--- config.mk ---
export PLATFORM = asap7
export DESIGN_NAME = usb_tx_sched
export DESIGN_NICKNAME = d
export VERILOG_FILES = /design/src/rtl/usb_tx_sched_pkg.sv /design/src/rtl/usb_crc16.sv /design/src/rtl/usb_tx_sched.sv
export SDC_FILE = /design/constraint.sdc
export NUM_CORES = 1
export LEC_CHECK = 0
export CAP_MARGIN = 0
export CORE_MARGIN = 1
export CORE_UTILIZATION = 60
export CORNER = TC
export CTS_BUF_LIST = BUFx8_ASAP7_75t_R
export DETAILED_ROUTE_END_ITERATION = 16
export DONT_BUFFER_PORTS = 1
export GPL_ROUTABILITY_DRIVEN = 1
export PLACE_DENSITY = 0.78
export SYNTH_ARGS = -nofsm -noshare
export SYNTH_HDL_FRONTEND = slang
export SYNTH_SLANG_ARGS = --single-unit
--- constraint.sdc ---
# times in ps, capacitances in fF
create_clock -name clk -period 334 [get_ports clk]
set_input_delay 33.4 -clock clk [delete_from_list [all_inputs] [get_ports clk]]
set_output_delay 33.4 -clock clk [all_outputs]
set_load 3 [all_outputs]
--- src/rtl/usb_tx_sched_pkg.sv ---
// usb_tx_sched_pkg: shared constants and types for the USB transmit path.
// Holds SYNC/PID bytes, CRC16 parameters and the scheduler state encoding.
package usb_tx_sched_pkg;

  localparam logic [7:0] SYNC_BYTE = 8'h80;

  localparam logic [7:0] PID_ACK   = 8'hD2;
  localparam logic [7:0] PID_NAK   = 8'h5A;
  localparam logic [7:0] PID_STALL = 8'h1E;
  localparam logic [7:0] PID_DATA0 = 8'hC3;
  localparam logic [7:0] PID_DATA1 = 8'h4B;

  localparam logic [15:0] CRC_INIT      = 16'hFFFF;
  // 0x8005 bit-reversed, for the LSB-first shift register.
  localparam logic [15:0] CRC_POLY_REFL = 16'hA001;

  typedef enum logic [2:0] {
    S_IDLE,
    S_SYNC,
    S_PID,
    S_DATA,
    S_CRC_LO,
    S_CRC_HI,
    S_DRAIN,
    S_GAP
  } state_e;

  // The reserved select value falls back to NAK.
  function automatic logic [7:0] hs_pid_byte(
    input logic [1:0] sel
  );
    case (sel)
      2'd0:    return PID_ACK;
      2'd2:    return PID_STALL;
      default: return PID_NAK;
    endcase
  endfunction

endpackage

--- src/rtl/usb_crc16.sv ---
// usb_crc16: byte-wide update of the reflected USB CRC16.
// Pure combinational; shared by the transmit and receive paths.
module usb_crc16
  import usb_tx_sched_pkg::*;
(
  input  logic [15:0] crc_in,
  input  logic [7:0]  data,
  output logic [15:0] crc_out
);

  // Fold eight data bits, LSB first, into the running CRC.
  always_comb begin
    crc_out = crc_in;
    for (int i = 0; i < 8; i++) begin
      if (crc_out[0] ^ data[i])
        crc_out = (crc_out >> 1) ^ CRC_POLY_REFL;
      else
        crc_out = crc_out >> 1;
    end
  end

endmodule

--- src/rtl/usb_tx_sched.sv ---
// usb_tx_sched: packet sequencer and arbiter in front of usb_tx.
// Grants one request, streams SYNC/PID/payload/CRC, then holds a gap.
module usb_tx_sched
  import usb_tx_sched_pkg::*;
#(
  parameter int GAP_CYCLES = 16,
  parameter int MAX_LEN    = 64
) (
  input  logic                         clk,
  input  logic                         rst,
  input  logic                         hs_req,
  input  logic [1:0]                   hs_pid,
  output logic                         hs_ack,
  input  logic                         dat_req,
  input  logic                         dat_pid,
  input  logic [$clog2(MAX_LEN+1)-1:0] dat_len,
  output logic                         dat_ack,
  input  logic [7:0]                   pl_data,
  input  logic                         pl_valid,
  output logic                         pl_rd,
  output logic                         tx_valid,
  output logic [7:0]                   tx_data,
  input  logic                         tx_rd,
  input  logic                         tx_en,
  output logic                         busy,
  output logic                         underrun
);

  localparam int LW = $clog2(MAX_LEN + 1);
  localparam int GW = $clog2(GAP_CYCLES + 1);
  localparam logic [LW-1:0] LEN_MAX = LW'(MAX_LEN);

  state_e        state, state_d;
  logic          vld, vld_d;
  logic [7:0]    data, data_d;
  logic [7:0]    pid, pid_d;
  logic          is_dat, is_dat_d;
  logic [LW-1:0] cnt, cnt_d;
  logic [15:0]   crc, crc_d, crc_nxt;
  logic [GW-1:0] gap, gap_d;

  // Fixed-content byte states share one handshake path.
  logic          fix;
  logic [7:0]    fix_byte;
  state_e        fix_next;

  usb_crc16 u_crc (
    .crc_in  (crc),
    .data    (pl_data),
    .crc_out (crc_nxt)
  );

  assign tx_valid = vld;
  assign tx_data  = data;

  // State register and datapath registers.
  always_ff @(posedge clk) begin
    if (rst) begin
      state  <= S_IDLE;
      vld    <= 1'b0;
      data   <= '0;
      pid    <= '0;
      is_dat <= 1'b0;
      cnt    <= '0;
      crc    <= CRC_INIT;
      gap    <= '0;
    end else begin
      state  <= state_d;
      vld    <= vld_d;
      data   <= data_d;
      pid    <= pid_d;
      is_dat <= is_dat_d;
      cnt    <= cnt_d;
      crc    <= crc_d;
      gap    <= gap_d;
    end
  end

  // Next-state, byte handshake and grant/pulse outputs.
  always_comb begin
    state_d  = state;
    vld_d    = vld;
    data_d   = data;
    pid_d    = pid;
    is_dat_d = is_dat;
    cnt_d    = cnt;
    crc_d    = crc;
    gap_d    = gap;
    hs_ack   = 1'b0;
    dat_ack  = 1'b0;
    pl_rd    = 1'b0;
    underrun = 1'b0;
    busy     = (state != S_IDLE);
    fix      = 1'b0;
    fix_byte = 8'h00;
    fix_next = state;

    unique case (state)
      S_IDLE: begin
        busy = hs_req | dat_req;
        if (hs_req) begin
          hs_ack   = 1'b1;
          pid_d    = hs_pid_byte(hs_pid);
          is_dat_d = 1'b0;
          state_d  = S_SYNC;
        end else if (dat_req) begin
          dat_ack  = 1'b1;
          pid_d    = dat_pid ? PID_DATA1
                             : PID_DATA0;
          is_dat_d = 1'b1;
          cnt_d    = (dat_len > LEN_MAX)
                     ? LEN_MAX : dat_len;
          crc_d    = CRC_INIT;
          state_d  = S_SYNC;
        end
      end
      S_SYNC: begin
        fix      = 1'b1;
        fix_byte = SYNC_BYTE;
        fix_next = S_PID;
      end
      S_PID: begin
        fix      = 1'b1;
        fix_byte = pid;
        if (!is_dat)
          fix_next = S_DRAIN;
        else if (cnt != '0)
          fix_next = S_DATA;
        else
          fix_next = S_CRC_LO;
      end
      S_DATA: begin
        if (!vld) begin
          if (pl_valid) begin
            pl_rd  = 1'b1;
            data_d = pl_data;
            vld_d  = 1'b1;
            crc_d  = crc_nxt;
            cnt_d  = cnt - LW'(1);
          end else begin
            underrun = 1'b1;
            state_d  = S_DRAIN;
          end
        end else if (tx_rd) begin
          vld_d   = 1'b0;
          state_d = (cnt == '0) ? S_CRC_LO
                                : S_DATA;
        end
      end
      S_CRC_LO: begin
        fix      = 1'b1;
        fix_byte = ~crc[7:0];
        fix_next = S_CRC_HI;
      end
      S_CRC_HI: begin
        fix      = 1'b1;
        fix_byte = ~crc[15:8];
        fix_next = S_DRAIN;
      end
      S_DRAIN: begin
        if (!tx_en) begin
          gap_d   = GW'(GAP_CYCLES);
          state_d = S_GAP;
        end
      end
      S_GAP: begin
        gap_d = gap - GW'(1);
        if (gap <= GW'(1)) begin
          gap_d   = '0;
          state_d = S_IDLE;
        end
      end
    endcase

    if (fix) begin
      if (!vld) begin
        data_d = fix_byte;
        vld_d  = 1'b1;
      end else if (tx_rd) begin
        vld_d   = 1'b0;
        state_d = fix_next;
      end
    end
  end

endmodule

==> results of run 1 <==
==> what timing repair did <==
action,in CTS,in global routing
endpoints found under the setup margin,0,1
endpoints found under the hold margin,19,0
hold buffers,5,0
gates resized for setup,0,2
==> Yosys cell counts (all sizes together) (7+ instances only) <==
master	count	share of area, %
AND2	18	3.8
AND3	11	2.5
AO21	15	3.1
AO32	18	4.9
AOI21	14	3.8
AOI211	7	2.9
BUF	21	4.8
DFFHQN	47	32
INV	35	3.6
NAND2	31	6.3
NOR2	10	2.3
OA21	12	2.9
OA211	12	3.3
OR3	14	2.9
XNOR2	25	9.4
==> cells by family after synthesis <==
logic type | share of synthesized area (%)
AO/OA/AOI/OAI | 28.28
XOR/XNOR | 10.55
buffers and inverters | 8.407
flip-flops | 31.99
AND/OR/NAND/NOR | 20.76
==> power groups by stage <==
stage	combinational [W]	clock [W]	sequential (W)
after global placement	0.000100	0	0.000195
after global routing	0.000109	0.000117	0.000189
after floorplan	0.0000990	0	0.000192
final	0.000105	0.000112	0.000189
after detailed placement	0.000101	0	0.000195
after CTS	0.000104	0.000114	0.000189
==> layer usage <==
layer	track usage (%)	up-vias	share of wire, %
M7	0	-	0
M3	17.95	179	47
M1	-	1156	-
M2	20.98	1644	39
M5	2.940	0	4.4
M6	0	0	0
M4	2.828	25	9.4
==> final cells by class <==
| class | count | area, µm² | share of cell area (%) |
|---|---|---|---|
| clock inverters | 3 | 0.1895 | 0.4207 |
| inverters | 35 | 1.560 | 3.463 |
| repair buffers | 17 | 1.414 | 3.139 |
| flip-flops and latches | 47 | 13.73 | 30.49 |
| well taps | 60 | 1.750 | 3.883 |
| clock buffers | 5 | 0.8748 | 1.942 |
| multi-input cells | 226 | 25.53 | 56.67 |
==> sequential cells by signal (all words and copies together) (netlist names) <==
register  count
tx_valid      1
crc          16
pid           7
gap           5
cnt           7
state         3
tx_data       8
==> worst register-to-register path: cells and delay by family, from the launching register on <==
kind	cells	stage delay (ps)
flip-flops	1	63
XOR/XNOR	6	201
AO/OA/AOI/OAI	1	22
==> per-stage QoR <==
step | hold slack (ps) | power, W | worst slack (ps) | cell area (µm²)
final | 0.1135 | 0.0004055 | 12.33 | 45.05
after CTS | 0.01285 | 0.0004066 | 0.5203 | 45.02
after detailed placement | 31.65 | 0.0002959 | 36.92 | 43.59
after global placement | 32.63 | 0.0002949 | 36.82 | 43.59
after floorplan | 40.77 | 0.0002909 | 48.98 | 42.84
after global routing | 0.3187 | 0.0004155 | 3.457 | 45.05
==> final timing paths <==
check	endpoint	slack [ps]	start
max	pl_rd	12	state[0]
min	pid[1]	0.1	hs_req
max reg2reg	crc[0]	37	crc[6]
min reg2reg	pid[1]	58	pid[1]
==> placed cells by master, fill, tap and decap left out, drive strengths merged <==
master | synthesis | layout
DFFHQN | 47 | 47
INV | 35 | 38
NAND2 | 31 | 31
XNOR2 | 25 | 25
BUF | 21 | 22
AO32 | 18 | 18
AND2 | 18 | 18
AO21 | 15 | 15
OR3 | 14 | 14
AOI21 | 14 | 14
OA21 | 12 | 12
OA211 | 12 | 12
AND3 | 11 | 11
NOR2 | 10 | 10
AOI211 | 7 | 7
AND4 | 6 | 6
OR2 | 5 | 5
OA22 | 5 | 5
OAI21 | 4 | 4
OAI22 | 4 | 4
XOR2 | 3 | 3
AO22 | 3 | 3
AO221 | 3 | 3
OR4 | 2 | 2
AOI22 | 2 | 2
AO222 | 1 | 1
OA33 | 1 | 1
==> results.md, run 1 <==
* Status: complete, no violations
* Unrepaired setup endpoints after global routing: false
* GP Congestion at 0.5390
* Global route overflow at 0
* Finish-stage setup viols at 0
* CP Data Required Time at 301 ps
* Post-synthesis sequential area ratio at a little under a third
* CP Launch Type: flip-flop
* Total GRT Usage at 9.169%
* Critical Path Slowest Stage Cell: DFFHQNx2
* I/O Pins at 39
* WL final at 818 µm
* Pwr/cell area at ~9000 nW/µm²
* Hold Crit Depth at 2
* Clk Tree Root Cell: BUFx8
* Clock sinks at 47
* FMAX at between 3000 and 4000 MHz
* P_sw at around 0.00012 W
* WL/cell at 2.081 µm
* Ys flop type: DFFHQNx1
* H-tree depth at 2
* Syn Inst Count at ~330
* Final #Nets at between 300 and 400
* Via count at 3004
* Synth Net Count at 354
* Worst-path clk slew at 19 ps
* Layout Skew at 2.861 ps
* # DRC at 0
* Initial DRC Count at 81
* Synth cell types at 35
* Maxcap violations at 0
* CP Class: flip-flop to output port
* HP Class: input pin to flip-flop
* Buf+Inv Stages, Crit Path at 3
* Num CTS Buffers at 5
* Starting Density at 63.18%
* Period utilization at 96.31%
* # diodes at 0
* CTS tree: built
* Clock Tree Buf Depth at 2
* Clk pwr share at roughly 28%
* Via density at 7.644
* Fillers at 391
* Int Pwr at 0.0002831 W
* Die Height at 10.45 µm
* Critical Path End Type: output port
* Post-route ant nets at 0
* Max-Slew Margin vs Limit at 50.40%
* Warnings, synthesis at 1
* First-pass GRT wire length at 1303 µm
* Avg Synthesized Cell Area at 0.1302 µm²
* Post-synthesis cell area at between 40 and 50 µm²
* FP Rows at 30
* Sequential share of power at 46.5%
* Vias in the first global route at ~2700
* Yosys reg bits at 47
* Most common cell on crit path: BUFx3
* Share of layout cells above drive strength 1 at around a third
* Leak Pwr at 39.36 nW
* Placed insts at 380
* Hold Fails Final Rpt at 0
* M3 Routed Length at 387 µm
* Post-CTS Setup Repair Bufs at 0
* Net Sw Frac at 30.18%
* Critical path depth at 6
* Layout area overhead at 5.174%
* Post-synth ARST share at 0%
* Largest net degree at the start of global routing at 25
* Comb pwr share at 25.8%
* Period minus WS final at 321.7 ps
* IO buf count at 0
* Slowest cell delay on critical path at 76 ps
* Critical path arrival at 288 ps
* Worst-path maximum fanout at 15
* M2 Wirelength at 317 µm
* Setup TNS at 0 ps
* Core area at just under 70 µm²
* Peak VDD IR at approximately 2600 µV
* Cell type group with the largest total delay on the critical path: buffers and inverters
* Pins Over Slew Limit at 0
* Die area at 109.2 µm²
* Cell Count, Final, Fillers Out at 393
* Reg2reg path depth at 7
* Tightest Pin Transition at 158.7 ps
* Die Wd at between 10 and 15 µm
* Fin util at 66.45%
* HPWL after DPL at 598.4 µm
* Clock Latency Late Sink at 50 ps
* Critical-path cell list: NOR2x2, AND2x4, NAND2x1, INVx3, BUFx3, BUFx3
* Drt pass-1 iters at 4
* WL M4 at approximately 77 µm
Note: power is estimated with default switching activity, not from simulation.
==> inputs of run 2 (changes only) <==
--- a/config.mk
+++ b/config.mk
@@ -13,7 +13,7 @@
 export DETAILED_ROUTE_END_ITERATION = 16
 export DONT_BUFFER_PORTS = 1
 export GPL_ROUTABILITY_DRIVEN = 1
-export PLACE_DENSITY = 0.78
+export PLACE_DENSITY_LB_ADDON = 0.12
 export SYNTH_ARGS = -nofsm -noshare
 export SYNTH_HDL_FRONTEND = slang
 export SYNTH_SLANG_ARGS = --single-unit
==> run 2 against run 1 <==
Net effect: fmax barely moved; highest routed layer unchanged; core utilization is 0.69 points higher; non-clock buffer count rose by 5; sequential share of layout area down 0.31 points; first-iteration DRC count up 8.6%; total power increased by 1.3%; critical path depth fell by 1; critical path type unchanged.
==> results.md, run 2 (same netlist as run 1, synthesis figures left out) <==
* FP Rows at 30 (unchanged)
* Finish-stage setup viols at 0 (unchanged)
* Max-Slew Margin vs Limit at 52.78% (+2.4 points)
* DP Worst Slack at 30.71 ps (-6.217 ps)
* WL/cell at 2.025 µm (-2.7%)
* CP Class: flip-flop to output port
* Tightest Pin Transition at 151.1 ps (-7.617 ps)
* Clk Tree Root Cell: BUFx8
* Vias in the first global route at 2626 (-4.2%)
* Post-route ant nets at 0 (unchanged)
* Period utilization at 96.36% (about the same)
* Reg2reg path depth at 8 (+1)
* First-pass GRT wire length at 1277 µm (-2.0%)
* HPWL after DPL at 588.2 µm (-1.7%)
* Hold Startpoint: tx_rd
* Via count at 2946 (-1.9%)
* CP Launch Type: flip-flop
* Fillers at 388 (-0.77%)
* Peak VDD IR at 2778 µV (+6.8%)
* Status: complete, no violations
* H-tree depth at 2 (unchanged)
* CTS tree: built
* Unrepaired setup endpoints after global routing: false
* PnR worst setup slack at 12.17 ps (-0.1671 ps)
* CP Data Required Time at 301 ps (about the same)
* Most frequent cells in the layout: DFFHQNx1, INVx1, NAND2x1
* HP Class: input pin to flip-flop
* IO buf count at 0 (unchanged)
* Worst-path clk slew at 19 ps (about the same)
* Via density at 7.402 (-3.2%)
* Critical Path End Type: output port
* Pins Over Slew Limit at 0 (unchanged)
* # DRC at 0 (unchanged)
* Num CTS Buffers at 5 (unchanged)
* Drt pass-1 iters at 4 (unchanged)
* Clock Tree Buf Depth at 2 (unchanged)
* Layout Skew at 3.360 ps (+0.4991 ps)
* Placed insts at 380 (unchanged)
* Hold Crit Depth at 3 (+1)
* Worst R2R Setup Slack at 34 ps (-3 ps)
* Initial DRC Count at 88 (+8.6%)
* Leak Pwr at 40.03 nW (+1.7%)
* Cell Count, Final, Fillers Out at 398 (+1.3%)
* FMAX at 3107 MHz (about the same)
* Setup TNS at 0 ps (unchanged)
* Reg-to-Reg Start: state[0]
* Pwr/cell area at 9026 nW/µm² (+0.28%)
* Biggest register: crc
* Die Wd at 10.45 µm (unchanged)
* Final #Nets at 362 (+1.4%)
* GP Congestion at 0.5367 (-0.43%)
* I/O Pins at 39 (unchanged)
* Hold Fails Final Rpt at 0 (unchanged)
* RR Endpoint: gap[2]
* Layout area overhead at 6.263%
* Period minus WS final at 321.8 ps (+0.1671 ps)
* Starting Density at 63.18% (unchanged)
* Clock Latency Late Sink at 50 ps (about the same)
* Global route overflow at 0 (unchanged)
* # diodes at 0 (unchanged)
* Share of layout cells above drive strength 1 at 34.02% (+0.99 points)
* Critical Path Start: state[2]
* Maxcap violations at 0 (unchanged)
* Commonest non-fill, non-tap cell in the layout: DFFHQNx1
* Die Height at 10.45 µm (unchanged)
* Max reg flops at 16 (unchanged)
* Worst-path maximum fanout at 15 (unchanged)
* Largest net degree at the start of global routing at 25 (unchanged)
* WL final at 806 µm (-1.5%)
* Critical path arrival at 288 ps (about the same)
* Die area at 109.2 µm² (unchanged)
* Core area at 67.80 µm² (unchanged)
* Hold-critical path endpoint: state[1]
* Clock sinks at 47 (unchanged)
* Total GRT Usage at 9.004% (-0.17 points)
-- run 2: cell types whose count changed in the layout (fill, tap and decap cells not counted) --
cell / previous run / this run
INVx4: 1 / 0
BUFx2: 5 / 7
BUFx3: 12 / 15
INVx2: 1 / 0
INVx5: 0 / 2
-- run 2: power by group --
part,switching (W),internal [W]
combinational,0.0000552,0.0000498
clock,0.0000609,0.0000556
sequential,0.00000874,0.000181
total,0.000125,0.000286
-- run 2: worst max path at each step --
stage	end	slack [ps]
after global routing	pl_rd	3
final	pl_rd	12
after detailed placement	tx_data[2]	31
after CTS	pl_rd	5
after global placement	tx_data[2]	36
after floorplan	crc[0]	49
-- run 2: per-layer routing --
| metal | part of all wire [%] | track usage (%) | vias up | wire length (µm) |
|---|---|---|---|---|
| M2 | 39 | 20.51 | 1595 | 317 |
| M5 | 4.1 | 2.749 | 0 | 33 |
| M3 | 48 | 17.70 | 155 | 386 |
| M6 | 0 | 0 | 0 | 0 |
| M4 | 8.3 | 2.901 | 31 | 67 |
| M7 | 0 | 0 | - | 0 |
| M1 | - | - | 1165 | - |
-- run 2: what timing repair did --
action / in CTS / in global routing
endpoints found under the hold margin: 19 / 0
pin swaps: 0 / 0
setup buffers: 0 / 3
setup endpoints to repair: 1 / 1
resized for setup: 1 / 1
hold buffers: 7 / 0
-- run 2: through the flow --
step                      area, µm²  power [W]  hold WS (ps)  utilization [%]
after floorplan               42.84  0.0002909         40.77                -
after global placement        43.59  0.0002943         33.01            64.30
after detailed placement      43.59  0.0002947         33.19            64.30
after CTS                     45.24  0.0004097         3.745            66.73
after global routing          45.52  0.0004208         3.361            67.14
final                         45.52  0.0004108         1.002            67.14
-- run 2: layout make-up --
class	count	area [µm²]	area share, %
clock buffer	5	0.8748	1.922
multi-input combinational	226	25.53	56.09
inverter	35	1.560	3.427
clock inverter	3	0.2479	0.5445
tap	60	1.750	3.844
timing repair buffer	22	1.823	4.004
sequential	47	13.73	30.17
-- run 2: critical path, stage by stage (launching register included) --
cell and delay, ps:
DFFHQNx1 88, AND2x4 40, NAND2x1 23, INVx3 17
BUFx3 36, BUFx3 31
